<file path="config.mk">
export PLATFORM = ihp-sg13g2
export DESIGN_NAME = image_mem_arbiter
export DESIGN_NICKNAME = d
export VERILOG_FILES = /design/src/rtl/image_mem_arbiter.sv
export SDC_FILE = /design/constraint.sdc
export NUM_CORES = 1
export LEC_CHECK = 0
export ABC_CLOCK_PERIOD_IN_PS = 3800
export BUFFER_PORTS_ARGS = -buffer_cell sg13g2_buf_4
export CORE_AREA = 18 18 93 104
export CTS_CLUSTER_DIAMETER = 150
export CTS_CLUSTER_SIZE = 5
export DETAILED_ROUTE_END_ITERATION = 10
export DIE_AREA = 0 0 111 122
export GPL_ROUTABILITY_DRIVEN = 1
export GPL_TIMING_DRIVEN = 1
export PLACE_DENSITY = 0.85
export SLEW_MARGIN = 20
export SYNTH_ARGS = -nofsm -noshare
export SYNTH_HDL_FRONTEND = slang
export SYNTH_SLANG_ARGS = --single-unit
</file>
<file path="constraint.sdc">
create_clock -name clk -period 3.8 [get_ports clk]
set_input_delay 0.76 -clock clk [delete_from_list [all_inputs] [get_ports clk]]
set_output_delay 0.76 -clock clk [all_outputs]
set_load 0.02 [all_outputs]
</file>
<file path="src/rtl/image_mem_arbiter.sv">
// Single-port image RAM arbiter: VGA pixel fetches have priority, CPU req/ack gets a bounded wait.
// Optional stall counter enabled by defining IMG_ARB_PERF_EN.
module image_mem_arbiter #(
  parameter int unsigned IMAGE_WORDS = 200000,
  parameter int unsigned MAX_WAIT    = 4
) (
  input  logic        clk,
  input  logic        rst_n,
  input  logic        vga_req,
  input  logic [18:0] vga_addr,
  output logic        vga_valid,
  output logic [7:0]  vga_pixel,
  output logic        vga_miss,
  input  logic        cpu_req,
  input  logic        cpu_we,
  input  logic [18:0] cpu_addr,
  input  logic [7:0]  cpu_wdata,
  output logic        cpu_ack,
  output logic [7:0]  cpu_rdata,
  output logic        cpu_err,
  output logic [18:0] mem_addr,
  output logic        mem_we,
  output logic [7:0]  mem_wdata,
  input  logic [7:0]  mem_rdata,
  output logic [15:0] perf_stall_cnt
);

  typedef enum logic [1:0] {StIdle, StCpuRd, StCpuAck} state_e;

  localparam logic [18:0] AddrLimit = 19'(IMAGE_WORDS);
  localparam logic [3:0]  WaitMax   = 4'(MAX_WAIT);

  state_e      state_q, state_d;
  logic [3:0]  wait_cnt_q, wait_cnt_d;
  logic        vga_inflight_q, vga_inflight_d;
  logic        vga_valid_q, vga_valid_d;
  logic [7:0]  vga_pixel_q, vga_pixel_d;
  logic        vga_miss_q, vga_miss_d;
  logic        cpu_ack_q, cpu_ack_d;
  logic [7:0]  cpu_rdata_q, cpu_rdata_d;
  logic        cpu_err_q, cpu_err_d;

  logic cpu_elig, cpu_oor, cpu_force, cpu_go, cpu_mem, cpu_lose, vga_go;

  // Out-of-range CPU accesses need no RAM slot, so they complete alongside a VGA fetch.
  always_comb begin
    cpu_elig  = rst_n && (state_q == StIdle) && cpu_req;
    cpu_oor   = cpu_addr >= AddrLimit;
    cpu_force = cpu_elig && (wait_cnt_q == WaitMax);
    cpu_go    = cpu_elig && (cpu_oor || cpu_force || !vga_req);
    cpu_mem   = cpu_go && !cpu_oor;
    cpu_lose  = cpu_elig && !cpu_go;
    vga_go    = rst_n && vga_req && !cpu_mem;
  end

  always_comb begin
    mem_addr  = '0;
    mem_we    = 1'b0;
    mem_wdata = '0;
    if (cpu_mem) begin
      mem_addr  = cpu_addr;
      mem_we    = cpu_we;
      mem_wdata = cpu_we ? cpu_wdata : 8'h00;
    end else if (vga_go) begin
      mem_addr = vga_addr;
    end
  end

  always_comb begin
    state_d = state_q;
    unique case (state_q)
      StIdle: begin
        if (cpu_go) state_d = (cpu_oor || cpu_we) ? StCpuAck : StCpuRd;
      end
      StCpuRd:  state_d = StCpuAck;
      StCpuAck: state_d = StIdle;
      default:  state_d = StIdle;
    endcase

    wait_cnt_d = wait_cnt_q;
    if (cpu_go) begin
      wait_cnt_d = '0;
    end else if (cpu_lose && (wait_cnt_q < WaitMax)) begin
      wait_cnt_d = wait_cnt_q + 4'd1;
    end

    cpu_ack_d   = (state_d == StCpuAck);
    cpu_err_d   = cpu_go && cpu_oor;
    cpu_rdata_d = (state_q == StCpuRd) ? mem_rdata : 8'h00;

    vga_inflight_d = vga_go;
    vga_valid_d    = vga_inflight_q;
    vga_pixel_d    = vga_inflight_q ? mem_rdata : vga_pixel_q;
    vga_miss_d     = vga_req && cpu_mem;
  end

  always_ff @(posedge clk or negedge rst_n) begin
    if (!rst_n) begin
      state_q        <= StIdle;
      wait_cnt_q     <= '0;
      vga_inflight_q <= 1'b0;
      vga_valid_q    <= 1'b0;
      vga_pixel_q    <= '0;
      vga_miss_q     <= 1'b0;
      cpu_ack_q      <= 1'b0;
      cpu_rdata_q    <= '0;
      cpu_err_q      <= 1'b0;
    end else begin
      state_q        <= state_d;
      wait_cnt_q     <= wait_cnt_d;
      vga_inflight_q <= vga_inflight_d;
      vga_valid_q    <= vga_valid_d;
      vga_pixel_q    <= vga_pixel_d;
      vga_miss_q     <= vga_miss_d;
      cpu_ack_q      <= cpu_ack_d;
      cpu_rdata_q    <= cpu_rdata_d;
      cpu_err_q      <= cpu_err_d;
    end
  end

  assign vga_valid = vga_valid_q;
  assign vga_pixel = vga_pixel_q;
  assign vga_miss  = vga_miss_q;
  assign cpu_ack   = cpu_ack_q;
  assign cpu_rdata = cpu_rdata_q;
  assign cpu_err   = cpu_err_q;

`ifdef IMG_ARB_PERF_EN
  logic [15:0] perf_q, perf_d;

  always_comb begin
    perf_d = perf_q;
    if (cpu_lose && (perf_q != 16'hFFFF)) perf_d = perf_q + 16'd1;
  end

  always_ff @(posedge clk or negedge rst_n) begin
    if (!rst_n) perf_q <= '0;
    else        perf_q <= perf_d;
  end

  assign perf_stall_cnt = perf_q;
`else
  assign perf_stall_cnt = 16'h0000;
`endif

endmodule

</file>
==> metrics.csv, run 1 <==
metric;value;unit
Synth-to-Final Area Change;58.58;%
Clock transition at path regs;50;ps
setup TNS;0;ps
Vias;1380;
CTS Buffer Depth;2;
CTS buffer count;5;
Clock Skews;5.176;ps
dpl hpwl;6.652;mm
Worst-Skew Late Latency;200;ps
GRT Total Usage;7.839;%
YS warnings;1;
clk root buf;buf_4;
Data required, critical path;3040;ps
final wirelength;7.380;mm
crit path capture type;output port;
Critical Path Start Type;input pin;
Arr. time, crit path;2070;ps
Seq/Total Area, Yosys;46.31;%
Mapped Area;2751;um2
Hold Fails Final Rpt;0;
Synth top area share;46.31;%
DRC Markers;0;
number of global-route vias before repair;1497;
Setup WS pre-CTS;983.6;ps
first-pass GRT wire length;11.20;mm
PwrDens;154.0;nW/um2
H-tree depth;2;
RSZ-0062 raised after global routing;false;
ratio of final minimum period to clock period;74.42;%
die area;13540;um2
site row count;22;
clk sinks;26;
worst min path class;reg -> reg;
status;finished clean;
Post-CTS Resized;0;
top cells by area, synth;dfrbpq_1 (46%), mux2_1 (17%), and2_1 (9.9%);
Hold Buf Count CTS;0;
vias per std cell;4.876;
Finished Layout Cells;283;
initial drt markers;70;
largest net degree at the start of global routing;9;
Setup WS post-layout;972.1;ps
post-synth cell types;23;
layout net count;342;
fin. max-slew vios;0;
# IOs;123;
layout cell share with drive strength beyond 1;39.58;%
diodes inserted;0;
GPL Wtd Cong;0.6124;
Buffers on Ports;106;
initial antenna violation count;0;
TritonCTS clock tree;done;
Pre-antenna DRT Iters;4;
cell count after synthesis;165;
max-fanout violation count;0;
total grt overflow;0;
CORE AREA;6187;um2
Post-CTS Setup Bufs;0;
P_leak;154.3;nW
min Tclk post-route;2828;ps
commonest non-fill, non-tap cell in the layout;buf_4;
final setup fails;0;
die height;122;um
Max Cap Viol;0;
Die W;111;um
most frequent cells in the layout;buf_4 (111), and2_1 (30), mux2_1 (26), dfrbpq_1 (26), inv_1 (19);
TAP cells;0;
routed len/inst;26.08;um
Initial Utilization;44.46;%
Worst-Margin Slew;209.3;ps
Fmax achieved;353.6;MHz
worst vdd ir;0.4900;mV
largest area contributor in the netlist;dfrbpq_1;
Final ANT Viol Nets;0;
WS Path Type;in -> out;
relative slew slack;91.65;%
Cells after DPL;276;
synthesized area per cell;16.67;um2
CP max FO;7;
Synth Register Bits;26;
synthesized netlist by cell type (all sizes together):
master  count
and2       30
dfrbpq     26
mux2       26
buf        24
inv        17
nor3        8
nor2        5
o21ai       5
a21oi       4
nand4       4
nand2       3
a22oi       2
nor2b       2
or3         2
a21o        1
a221oi      1
and3        1
nor4        1
or4         1
tielo       1
xor2        1
critical path, cell delays in order:
cell and delay [ps]:
buf_4 60, nor4_2 140, o21ai_1 140, or4_1 330
buf_1 180, buf_1 180, mux2_1 170, buf_4 100
sequential cells by signal (all words and copies together) (netlist names):
signal	count
vga_pixel	8
wait_cnt_q	4
vga_inflight_q	1
vga_valid	1
state_q	1
cpu_ack	1
vga_miss	1
cpu_err	1
cpu_rdata	8
power breakdown:
group	total (W)	switching (W)	internal (W)
registers	0.000419	0.0000141	0.000405
logic	0.000146	0.0000642	0.0000815
clock network	0.000107	0.0000569	0.0000502
cells by family (layout without fill, tap and decap cells):
logic type	count (synthesis)	in the layout	share of synthesized area, %
xor+xnor	1	1	0.5277
other cells	1	16	0.2639
simple gates	57	57	19.59
buf+inv	41	144	11.41
flops	26	26	46.31
mux	26	26	17.15
compound gates	13	13	4.747
final timing paths:
path,from,end,slack [ps],cells after the start
setup / recovery,cpu_addr[15],mem_addr[11],970,8
hold / removal,vga_inflight_q$_DFF_PN0_,vga_valid$_DFF_PN0_,260,0
setup reg to reg,cpu_ack$_DFF_PN0_,vga_inflight_q$_DFF_PN0_,2650,5
hold reg to reg,vga_inflight_q$_DFF_PN0_,vga_valid$_DFF_PN0_,260,0
max in group asynchronous,rst_n,cpu_rdata[5]$_DFF_PN0_,2560,3
min in group asynchronous,rst_n,vga_pixel[4]$_DFFE_PN0P_,960,2
per-stage QoR:
step                area (um2)  hold slack, ps  utilization [%]  total power, W
CTS                       4362           265.2            70.50       0.0006744
global placement          4278           243.4            69.15       0.0005660
detailed placement        4278           245.7            69.15       0.0005693
floorplan                 2859           191.1                -       0.0004899
global route              4362           276.2            70.50       0.0006958
finish                    4362           260.4            70.50       0.0006717
area by class of cell:
class / instances / area (um2)
timing repair buffer: 120 / 1640
multi-input combinational: 97 / 1156
sequential: 26 / 1274
clock buffer: 5 / 72.58
fill: 293 / 1825
clock inverter: 2 / 10.89
tie: 16 / 116.1
inverter: 17 / 92.53
routing by layer:
metal,track usage (%),wire length (um)
Metal2,20.33,3894
Metal3,12.22,3437
Metal4,0,48
Metal5,0,0
No activity file was read; power rests on OpenSTA's default activity.
==> run 2, diff against run 1 <==
- ABC_CLOCK_PERIOD_IN_PS: 3800 -> 2500
- CORE_AREA: 18 18 93 104 -> 18 18 100 111
- DIE_AREA: 0 0 111 122 -> 0 0 118 129
- PLACE_DENSITY: 0.85 -> 0.76
- clock period: 3.8 -> 2.5 ns (I/O delays scaled with it)
==> metrics.csv, run 2 (synthesized netlist as in run 1, its figures left out) <==
metric;value;unit
Die W;118;um
CP max FO;8;
Data required, critical path;2000;ps
CTS Buffer Depth;2;
Crit path top cell by count;buf_4;
layout cell share with drive strength beyond 1;40.07;%
Final ANT Viol Nets;0;
crit-path cells;buf_4 > nor4_2 > o21ai_1 > or4_1 > buf_4 > buf_1 > nor3_1 > buf_4;
P_leak;226.0;nW
WS Path Type;in -> out;
final setup fails;0;
RSZ-0062 raised after global routing;false;
worst hold slack;279.6;ps
H-tree depth;2;
Arr. time, crit path;1730;ps
Vias;1353;
Critical Path Start Type;input pin;
TAP cells;0;
first-pass GRT wire length;10.86;mm
final wirelength;7.333;mm
Fmax achieved;448.3;MHz
CORE AREA;7403;um2
site row count;24;
Post-CTS Setup Bufs;0;
most frequent cells in the layout;buf_4 (112), and2_1 (30), mux2_1 (26), dfrbpq_1 (26), inv_1 (19);
# IOs;123;
initial drt markers;72;
fin. max-slew vios;0;
Final Cell Area;4362;um2
CTS buffer count;5;
diodes inserted;0;
area of placed instances;4278;um2
Setup WS pre-CTS;268.6;ps
Pre-antenna DRT Iters;4;
Buffers on Ports;106;
total grt overflow;0;
TritonCTS clock tree;done;
layout net count;341;
clk root buf;buf_4;
worst vdd ir;0.9768;mV
reg-to-reg slack, setup;1390;ps
fillcell total;408;
slowest stage cell, crit path;or4_1;
Largest stage delay, worst path;350;ps
Worst-Margin Slew;219.0;ps
Max Cap Viol;0;
Clock transition at path regs;40;ps
ratio of final minimum period to clock period;89.22;%
GPL Wtd Cong;0.5992;
max-fanout violation count;0;
Initial Utilization;37.16;%
setup TNS;0;ps
initial antenna violation count;0;
dpl hpwl;6.580;mm
routed len/inst;26.00;um
Synth-to-Final Area Change;58.58;%
commonest non-fill, non-tap cell in the layout;buf_4;
relative slew slack;91.27;%
Worst-Skew Late Latency;190;ps
Clock Skews;1.217;ps
die height;129;um
min Tclk post-route;2231;ps
crit path capture type;output port;
Hold Fails Final Rpt;0;
clk sinks;26;
Power Total;0.001016;W
DRC Markers;0;
largest net degree at the start of global routing;9;
status;finished clean;
Setup WS post-layout;269.5;ps
die area;15220;um2
GRT Total Usage;6.695;%
Post-CTS Resized;0;
number of global-route vias before repair;1487;
PwrDens;232.9;nW/um2
worst min path class;reg -> reg;
vias per std cell;4.798;
Hold Buf Count CTS;0;
-- run 2: final timing paths --
| kind | startpoint | endpoint | cells after the start |
|---|---|---|---|
| worst min register to register | vga_inflight_q$_DFF_PN0_ | vga_valid$_DFF_PN0_ | 0 |
| min in group asynchronous | rst_n | cpu_rdata[1]$_DFF_PN0_ | 2 |
| worst max-delay path | cpu_addr[15] | mem_wdata[5] | 8 |
| worst min-delay path | vga_inflight_q$_DFF_PN0_ | vga_valid$_DFF_PN0_ | 0 |
| worst max register to register | cpu_ack$_DFF_PN0_ | vga_miss$_DFF_PN0_ | 5 |
| max in group asynchronous | rst_n | state_q[0]$_DFF_PN0_ | 4 |
-- run 2: through the flow --
step	instances	util, %
after global routing	282	58.92
final	282	58.92
after detailed placement	275	57.79
after floorplan	180	-
after global placement	275	57.79
after CTS	282	58.92
-- run 2: metal layers --
| layer | vias up | routed length [um] | track usage [%] |
|---|---|---|---|
| Metal1 | 768 | - | - |
| Metal2 | 583 | 3587 | 15.42 |
| Metal3 | 2 | 3744 | 11.82 |
| Metal4 | 0 | 1 | 0 |
| Metal5 | - | 0 | 0 |
-- run 2: worst max-delay path, delay by kind of cell --
kind            cells  cell delay [ps]
compound gates      1              140
buf+inv             4              480
simple gates        3              620
-- run 2: final cells by class --
class	count	area (um2)	share of cell area, %
tie cells	16	116.1	2.662
multi-input cells	97	1156	26.50
repair buffers	119	1640	37.60
flip-flops and latches	26	1274	29.20
inverters	17	92.53	2.121
clock inverters	2	10.89	0.2496
clock buffers	5	72.58	1.664
-- run 2: report_power, final --
group	total, W	switching [W]	internal [W]
logic	0.000222	0.0000977	0.000124
registers	0.000637	0.0000213	0.000615
clock network	0.000158	0.0000812	0.0000762
total	0.00102	0.000200	0.000815
==> run 3, diff against run 2 <==
- ABC_CLOCK_PERIOD_IN_PS: 2500 -> 2490
- CORE_AREA: 18 18 100 111 -> 25 25 103 113
- DIE_AREA: 0 0 118 129 -> 0 0 128 138
- PLACE_DENSITY: 0.76 -> 0.8
- clock period: 2.5 -> 2.49 ns (I/O delays scaled with it)
==> metrics.csv, run 3 (synthesized netlist as in run 1, its figures left out) <==
metric;value;unit
Post-CTS Setup Bufs;0;
area of placed instances;4278;um2
largest net degree at the start of global routing;9;
Power Total;0.001020;W
Metal2 wire length;3.967;mm
Fmax achieved;457.7;MHz
final wirelength;8.308;mm
PwrDens;233.8;nW/um2
Sequential Power Share;62.7;%
Die W;128;um
Hold Fails Final Rpt;0;
GRT Total Usage;6.545;%
number of global-route vias before repair;1567;
DRC Markers;0;
ratio of final minimum period to clock period;87.75;%
final setup fails;0;
Synth-to-Final Area Change;58.58;%
clk root buf;buf_4;
dpl hpwl;7.547;mm
setup TNS;0;ps
total grt overflow;0;
diodes inserted;0;
worst vdd ir;1.303;mV
CP max FO;7;
RSZ-0062 raised after global routing;false;
site row count;22;
Data required, critical path;1990;ps
initial drt markers;53;
DR top layer;Metal4;
Clk pwr share;15.4;%
Pre-antenna DRT Iters;4;
crit-path cells;buf_4 > nor4_2 > o21ai_1 > or4_1 > buf_1 > buf_1 > mux2_1 > buf_4;
P_sw;0.0002011;W
fillcell total;326;
die area;17660;um2
die height;138;um
Worst-Margin Slew;220.1;ps
vias per std cell;4.777;
fin. max-slew vios;0;
CORE AREA;6427;um2
P_int;0.0008186;W
Final ANT Viol Nets;0;
Comb power frac;21.9;%
Post-CTS Resized;0;
CTS buffer count;5;
P_leak;166.6;nW
Final Cell Area;4362;um2
Largest stage delay, worst path;310;ps
max-fanout violation count;0;
relative slew slack;91.22;%
Worst-Skew Late Latency;190;ps
layout net count;342;
worst min path class;reg -> reg;
switching fraction of total power;19.72;%
Clock Skews;1.623;ps
Metal4 Routed Length;47;um
Vias;1352;
most frequent cells in the layout;buf_4 (111), and2_1 (30), mux2_1 (26), dfrbpq_1 (26), inv_1 (19);
layout cell share with drive strength beyond 1;39.58;%
routed len/inst;29.36;um
TritonCTS clock tree;done;
Critical Path Start Type;input pin;
WS Path Type;in -> out;
Top delay family on crit path;simple AND/OR/NAND/NOR gates;
Clock transition at path regs;40;ps
min Tclk post-route;2185;ps
Arr. time, crit path;1690;ps
GPL Wtd Cong;0.6344;
# IOs;123;
Buffers on Ports;106;
Initial Utilization;42.80;%
clk sinks;26;
Buf/Inv on CP;4;
crit path capture type;output port;
TAP cells;0;
final core occ;67.87;%
commonest non-fill, non-tap cell in the layout;buf_4;
Metal3 routed WL;4.293;mm
initial antenna violation count;0;
status;finished clean;
CTS Buffer Depth;2;
Hold Buf Count CTS;0;
slowest stage cell, crit path;or4_1;
Max Cap Viol;0;
worst hold slack;253.1;ps
H-tree depth;2;
first-pass GRT wire length;12.21;mm
reg-to-reg slack, setup;1410;ps
[run 3: cell count changes in the layout (fill, tap and decap cells not counted)]
cell and delta:
buf_1 +2, buf_4 -1
[run 3: cell type report]
class                           instances  area (um2)  area share, %
Timing Repair Buffer                  120        1640          37.60
Sequential cell                        26        1274          29.20
Multi-Input combinational cell         97        1156          26.50
Tie cell                               16       116.1          2.662
Inverter                               17       92.53          2.121
Clock buffer                            5       72.58          1.664
Clock inverter                          2       10.89         0.2496
[run 3: through the flow]
step / std cells / worst slack (ps)
floorplan: 180 / 638.8
global placement: 276 / 331.8
detailed placement: 276 / 295.5
CTS: 283 / 293.4
global route: 283 / 163.6
finish: 283 / 304.9
[run 3: per-layer routing]
layer   global-route usage (%)  up-vias
Metal5                       0        -
Metal1                       -      770
Metal3                   12.08        6
Metal4                       0        0
Metal2                   14.23      576
[run 3: power by group through the flow]
stage               sequential [W]  clock (W)  combinational, W
floorplan                 0.000654          0         0.0000935
global placement          0.000645          0          0.000219
detailed placement        0.000645          0          0.000225
CTS                       0.000639   0.000162          0.000224
global route              0.000644   0.000181          0.000243
finish                    0.000639   0.000157          0.000224
[run 3: path summary, 6_finish.rpt]
kind,startpoint,to,depth (start not counted)
min in group asynchronous,rst_n,cpu_rdata[6]$_DFF_PN0_,2
max in group asynchronous,rst_n,cpu_rdata[7]$_DFF_PN0_,3
worst max register to register,cpu_ack$_DFF_PN0_,vga_inflight_q$_DFF_PN0_,5
worst min register to register,vga_inflight_q$_DFF_PN0_,vga_valid$_DFF_PN0_,0
worst min-delay path,vga_inflight_q$_DFF_PN0_,vga_valid$_DFF_PN0_,0
worst max-delay path,cpu_addr[15],mem_addr[1],8
